==> config.mk <==
export PLATFORM = ihp-sg13g2
export DESIGN_NAME = dct_coef_zigzag_reader
export DESIGN_NICKNAME = d
export VERILOG_FILES = /design/src/rtl/dct_pkg.sv /design/src/rtl/coef_bank_64.sv /design/src/rtl/dct_coef_zigzag_reader.sv
export SDC_FILE = /design/constraint.sdc
export NUM_CORES = 2
export LEC_CHECK = 0
export BUFFER_PORTS_ARGS = -buffer_cell sg13g2_buf_1
export CORE_MARGIN = 20
export CORE_UTILIZATION = 45
export DETAILED_ROUTE_END_ITERATION = 16
export SYNTH_ARGS = -nofsm -noshare
export SYNTH_HDL_FRONTEND = slang
export SYNTH_HIERARCHICAL = 1
export SYNTH_SLANG_ARGS = --single-unit
==> constraint.sdc <==
create_clock -name clk -period 2.8 [get_ports clk]
set_input_delay 0.42 -clock clk [delete_from_list [all_inputs] [get_ports clk]]
set_output_delay 0.42 -clock clk [all_outputs]
set_load 0.02 [all_outputs]
==> src/rtl/dct_pkg.sv <==
`default_nettype none
// ============================================================================
// Module      : dct_pkg
// Description : Shared constants for the DCT coefficient reordering path:
//               block size, zigzag-to-raster table and the column-major
//               buffer address helper.
// Revision    : 1.0 - initial release
// ============================================================================
package dct_pkg;

  localparam int BLK = 64;

  // Zigzag index -> raster index (row*8 + col)
  localparam logic [5:0] ZZ_RASTER [0:BLK-1] = '{
    6'd0,  6'd1,  6'd8,  6'd16, 6'd9,  6'd2,  6'd3,  6'd10,
    6'd17, 6'd24, 6'd32, 6'd25, 6'd18, 6'd11, 6'd4,  6'd5,
    6'd12, 6'd19, 6'd26, 6'd33, 6'd40, 6'd48, 6'd41, 6'd34,
    6'd27, 6'd20, 6'd13, 6'd6,  6'd7,  6'd14, 6'd21, 6'd28,
    6'd35, 6'd42, 6'd49, 6'd56, 6'd57, 6'd50, 6'd43, 6'd36,
    6'd29, 6'd22, 6'd15, 6'd23, 6'd30, 6'd37, 6'd44, 6'd51,
    6'd58, 6'd59, 6'd52, 6'd45, 6'd38, 6'd31, 6'd39, 6'd46,
    6'd53, 6'd60, 6'd61, 6'd54, 6'd47, 6'd55, 6'd62, 6'd63
  };

  // Buffer address of zigzag index z: the DCT writes column order, so the
  // raster index r maps to (r%8)*8 + r/8, i.e. the two 3-bit halves swapped.
  function automatic logic [5:0] zz_addr(input logic [5:0] z);
    logic [5:0] r;
    r = ZZ_RASTER[z];
    return {r[2:0], r[5:3]};
  endfunction

endpackage
`default_nettype wire

==> src/rtl/coef_bank_64.sv <==
`default_nettype none
// ============================================================================
// Module      : coef_bank_64
// Description : 64-entry coefficient buffer, one synchronous write port and
//               one asynchronous read port.
// Revision    : 1.0 - initial release
// ============================================================================
module coef_bank_64
  import dct_pkg::*;
#(
  parameter int BITS = 25
) (
  input  logic            clk,
  input  logic            i_we,
  input  logic [5:0]      i_waddr,
  input  logic [BITS-1:0] i_wdata,
  input  logic [5:0]      i_raddr,
  output logic [BITS-1:0] o_rdata
);

  logic [BITS-1:0] r_mem [0:BLK-1];

  // Write one coefficient per accepted input sample
  always_ff @(posedge clk) begin
    if (i_we) begin
      r_mem[i_waddr] <= i_wdata;
    end
  end

  assign o_rdata = r_mem[i_raddr];

endmodule
`default_nettype wire

==> src/rtl/dct_coef_zigzag_reader.sv <==
`default_nettype none
// ============================================================================
// Module      : dct_coef_zigzag_reader
// Description : Accepts 8x8 DCT blocks in column order into a ping-pong pair
//               of buffers and re-emits each block in JPEG zigzag order.
//               One coefficient per clock on each side, no inter-block gaps.
// Revision    : 1.0 - initial release
// ============================================================================
module dct_coef_zigzag_reader
  import dct_pkg::*;
#(
  parameter int bits    = 25,
  parameter int N_BANKS = 2
) (
  input  logic            clk,
  input  logic            rst,
  input  logic [bits-1:0] in,
  input  logic            in_valid,
  output logic            in_ready,
  output logic [bits-1:0] O,
  output logic            out_valid,
  input  logic            out_ready,
  output logic            out_first,
  output logic            out_last
);

  logic [N_BANKS-1:0] r_full;
  logic               r_wbank;
  logic               r_rbank;
  logic [5:0]         r_wcnt;
  logic [5:0]         r_rcnt;
  logic [bits-1:0]    r_o;
  logic               r_out_valid;
  logic               r_out_first;
  logic               r_out_last;

  logic               w_in_fire;
  logic               w_load;
  logic               w_wr_last;
  logic               w_rd_last;
  logic [5:0]         w_raddr;
  logic [bits-1:0]    w_rdata [N_BANKS];

  assign in_ready  = !r_full[r_wbank];
  assign w_in_fire = in_valid && in_ready;
  assign w_wr_last = (r_wcnt == 6'd63);
  // Output register refills whenever it is empty or being drained
  assign w_load    = r_full[r_rbank] && (!r_out_valid || out_ready);
  assign w_rd_last = (r_rcnt == 6'd63);
  assign w_raddr   = zz_addr(r_rcnt);

  generate
    for (genvar b = 0; b < N_BANKS; b++) begin : g_bank
      coef_bank_64 #(.BITS(bits)) u_bank (
        .clk     (clk),
        .i_we    (w_in_fire && (r_wbank == 1'(b))),
        .i_waddr (r_wcnt),
        .i_wdata (in),
        .i_raddr (w_raddr),
        .o_rdata (w_rdata[b])
      );
    end
  endgenerate

  // Write-side counter and bank pointer
  always_ff @(posedge clk) begin
    if (rst) begin
      r_wcnt  <= 6'd0;
      r_wbank <= 1'b0;
    end else if (w_in_fire) begin
      r_wcnt <= r_wcnt + 6'd1;
      if (w_wr_last) begin
        r_wbank <= ~r_wbank;
      end
    end
  end

  // Bank-full flags: set by the last write, cleared by the last read.
  // Set and clear never target the same bank on one edge.
  always_ff @(posedge clk) begin
    if (rst) begin
      r_full <= '0;
    end else begin
      if (w_in_fire && w_wr_last) begin
        r_full[r_wbank] <= 1'b1;
      end
      if (w_load && w_rd_last) begin
        r_full[r_rbank] <= 1'b0;
      end
    end
  end

  // Read-side zigzag counter and bank pointer
  always_ff @(posedge clk) begin
    if (rst) begin
      r_rcnt  <= 6'd0;
      r_rbank <= 1'b0;
    end else if (w_load) begin
      r_rcnt <= r_rcnt + 6'd1;
      if (w_rd_last) begin
        r_rbank <= ~r_rbank;
      end
    end
  end

  // Output register with block-boundary markers
  always_ff @(posedge clk) begin
    if (rst) begin
      r_o         <= '0;
      r_out_valid <= 1'b0;
      r_out_first <= 1'b0;
      r_out_last  <= 1'b0;
    end else if (w_load) begin
      r_o         <= w_rdata[r_rbank];
      r_out_valid <= 1'b1;
      r_out_first <= (r_rcnt == 6'd0);
      r_out_last  <= w_rd_last;
    end else if (r_out_valid && out_ready) begin
      r_out_valid <= 1'b0;
      r_out_first <= 1'b0;
      r_out_last  <= 1'b0;
    end
  end

  assign O         = r_o;
  assign out_valid = r_out_valid;
  assign out_first = r_out_first;
  assign out_last  = r_out_last;

endmodule
`default_nettype wire

==> results.cfg <==
[outcome]
outcome = finished with violations
violations = max-fanout violations, negative setup slack

[cells_and_area]
fill_cells = 30500
layout_common_cells = mux2_1 (3,282), tiehi (3,244), dfrbpq_1 (3,239)
final_common_cell = mux2_1
drive_gt1_share_pct = 13.4
multi_input_area_um2 = 103000
synthToLayoutAreaGrowth_pct = 20.2
nets = 14600
regArea_um2 = 159000
final_util_pct = 54.3

[clock_network]
clock_sinks = 3244
cts.path.max_buffers = 4
h-tree-depth = 6
cts_buffers = 475
cts_root_buf = buf_16
cts_tree = done
clock_latency_ns = 0.52
clk_pin_slew_ns = 0.02

[critical_path]
ff2ff_setup_slack_ns = -0.15
path_max_fanout = 8
required_ns = 3.18
max_stage_delay_ns = 0.38
crit_top_cell = buf_16
worst_setup_path_start_kind = flop
cp.arrival_ns = 3.33
path_class = reg -> reg
crit_chain = buf_2 -> nor2_2 -> mux2_1 -> a22oi_1 -> nand3_1 -> o21ai_1 -> buf_4 -> buf_16 -> buf_1 -> buf_8 -> buf_8 -> buf_16 -> buf_16 -> mux4_1 -> or2_1 -> o21ai_1 -> nor4_2 -> mux2_2 -> mux2_1 -> nor2_1 -> nor3_1
end_kind = flop
cpMaxStageDelayCell = nor4_2

[drt]
routed_wirelength_mm = 639
drt_iter0_drc = 4335
dr.pass1.iters = 6
ant_nets = 0
drc = 0
wl_per_cell_um = 43.8
vias_per_cell = 6.24
vias = 90900

[global_route]
antenna_found_initial = 11
overflow = 0
grt_first_pass_wirelength_mm = 900
track_usage_pct = 11.5
grt_max_degree = 17
grt_pass1_vias = 99800

[floorplan]
die_area_um2 = 687000
rows = 208
core_area_um2 = 620000
tapCellCount = 0
die_x_um = 829
die_h_um = 829
ios = 58
start_util_pct = 45.2

[timing]
rsz0062_at_grt = true
worst_pin_slew_ns = 0.967
min_period_ns = 2.95
fmax_ghz = 0.339
drv_fanout = 7
fin_tns_setup_ns = -1.02
setup_viol = 16
final_max_slew_viol_count = 0
fin_skew_ns = 0.0199
finalHoldViolations = 0
slew_headroom_pct = 61.4
finalCritPeriodShare_pct = 105
setup_ws_ns = -0.148

[logic_synthesis]
synth.top_cell.area_share_pct = 56.7
syn_area_per_cell_um2 = 28.9
yosys.cell_types.count = 39
ys_seq_elements = 3244
ys_warn_count = 5
synth_cells = 9707
yosys-top-cells-area = dfrbpq_1 (57%), mux2_1 (21%), mux4_1 (11%)
syn_area_um2 = 280000
synth_top_area_cell = dfrbpq_1
yosysSeqAreaShare_pct = 56.7

[placed_design]
dpl_worst_slack_ns = -1.14
io_buffer_count = 57
dpl.hpwl_mm = 494
gp_congestion = 0.525

[power_and_ir_drop]
total_power_uw = 108000
power.leakage_uw = 20.3
p_per_area_nw_per_um2 = 321
ir_drop_uv = 9930

[job]
maxCapViolations = 0

[worst_hold_path]
hp-class = in -> reg
-- through the flow --
step                      cells  hold WS (ns)  area (um^2)
final                     14600         0.238       337000
after CTS                 14500        0.0344       335000
after global placement    13900         0.293       309000
after global routing      14600        0.0525       337000
after floorplan           12900         0.285       304000
after detailed placement  13900         0.303       309000
-- critical path, delay by kind of cell, from the launching register on --
kind,cells,cell delay (ns)
DFF,1,0.25
muxes,4,0.61
and+or+nand+nor,6,0.77
AOI/OAI and AO/OA,3,0.40
buffers and inverters,8,0.77
-- flip-flops by register name, indices dropped and copies added, names as in the netlist --
| register | flops |
|---|---|
| O | 25 |
| g_bank.u_bank/r_mem | 3200 |
| out_first | 1 |
| out_last | 1 |
| out_valid | 1 |
| r_full | 2 |
| r_rbank | 1 |
| r_rcnt | 6 |
| r_wbank | 1 |
| r_wcnt | 6 |
-- kinds of logic (layout without fill, tap and decap cells) --
| group | count (synthesis) | after routing | synth area share, % |
|---|---|---|---|
| multiplexers | 4120 | 4120 | 32.5 |
| flip-flops | 3244 | 3244 | 56.7 |
| buffers and inverters | 1157 | 2776 | 6.75 |
| AND/OR/NAND/NOR | 686 | 686 | 2.24 |
| AO/OA/AOI/OAI | 484 | 484 | 1.75 |
| XOR/XNOR | 13 | 13 | 0.0674 |
| other | 3 | 3253 | 0.00777 |
-- cells in the mapped netlist (all sizes together) --
master / count
a21oi: 71
mux2: 3310
tiehi: 3
nor3: 49
and3: 9
dfrbpq: 3244
or4: 16
mux4: 810
a221oi: 21
buf: 1122
nand4: 9
xor2: 4
inv: 35
o21ai: 186
or2: 120
nand3: 32
nand2b: 60
nor2: 227
nand3b: 11
a22oi: 195
or3: 4
nor4: 37
xnor2: 9
a21o: 11
nor2b: 29
and2: 19
nand2: 64
-- cell type report --
cell class | count | area share (%)
antenna | 9 | 0.0145
clock buffer | 518 | 6.97
clock inverter | 1 | 0.00162
inverter | 35 | 0.0609
multi-input combinational | 5303 | 30.5
sequential | 3244 | 47.2
tie | 3244 | 6.99
timing repair buffer | 2222 | 8.23
-- worst paths after layout --
check | from | to | cells past startpoint
hold / removal | out_ready | out_valid | 3
setup / recovery | r_rcnt[4] | O[5] | 21
setup reg to reg | r_rcnt[4] | O[5] | 21
hold reg to reg | g_bank[0].u_bank/r_mem[22][0] | g_bank[0].u_bank/r_mem[22][0] | 1
-- repair_timing --
action | CTS | global route
gates resized for setup | 232 | 218
endpoints found under the setup margin | 25 | 25
gates cloned | 0 | 0
hold endpoints to repair | 1 | 0
hold buffers | 1 | 0
pin swaps | 57 | 109
setup buffers | 61 | 52
-- where the power goes --
group | switching (uW) | internal, uW
clock network | 14200 | 26800
registers | 263 | 63800
logic | 1940 | 1120
-- metal layers --
layer / share of wire [%] / vias up / GRT usage (%) / wire [um]
Metal5: 0.29 / - / 0.0974 / 1890
Metal4: 2.1 / 59 / 0.292 / 13400
Metal3: 49 / 1490 / 20.9 / 315000
Metal2: 48 / 43700 / 25.1 / 309000
Metal1: - / 45700 / - / -
(Power assumes the default switching activity.)
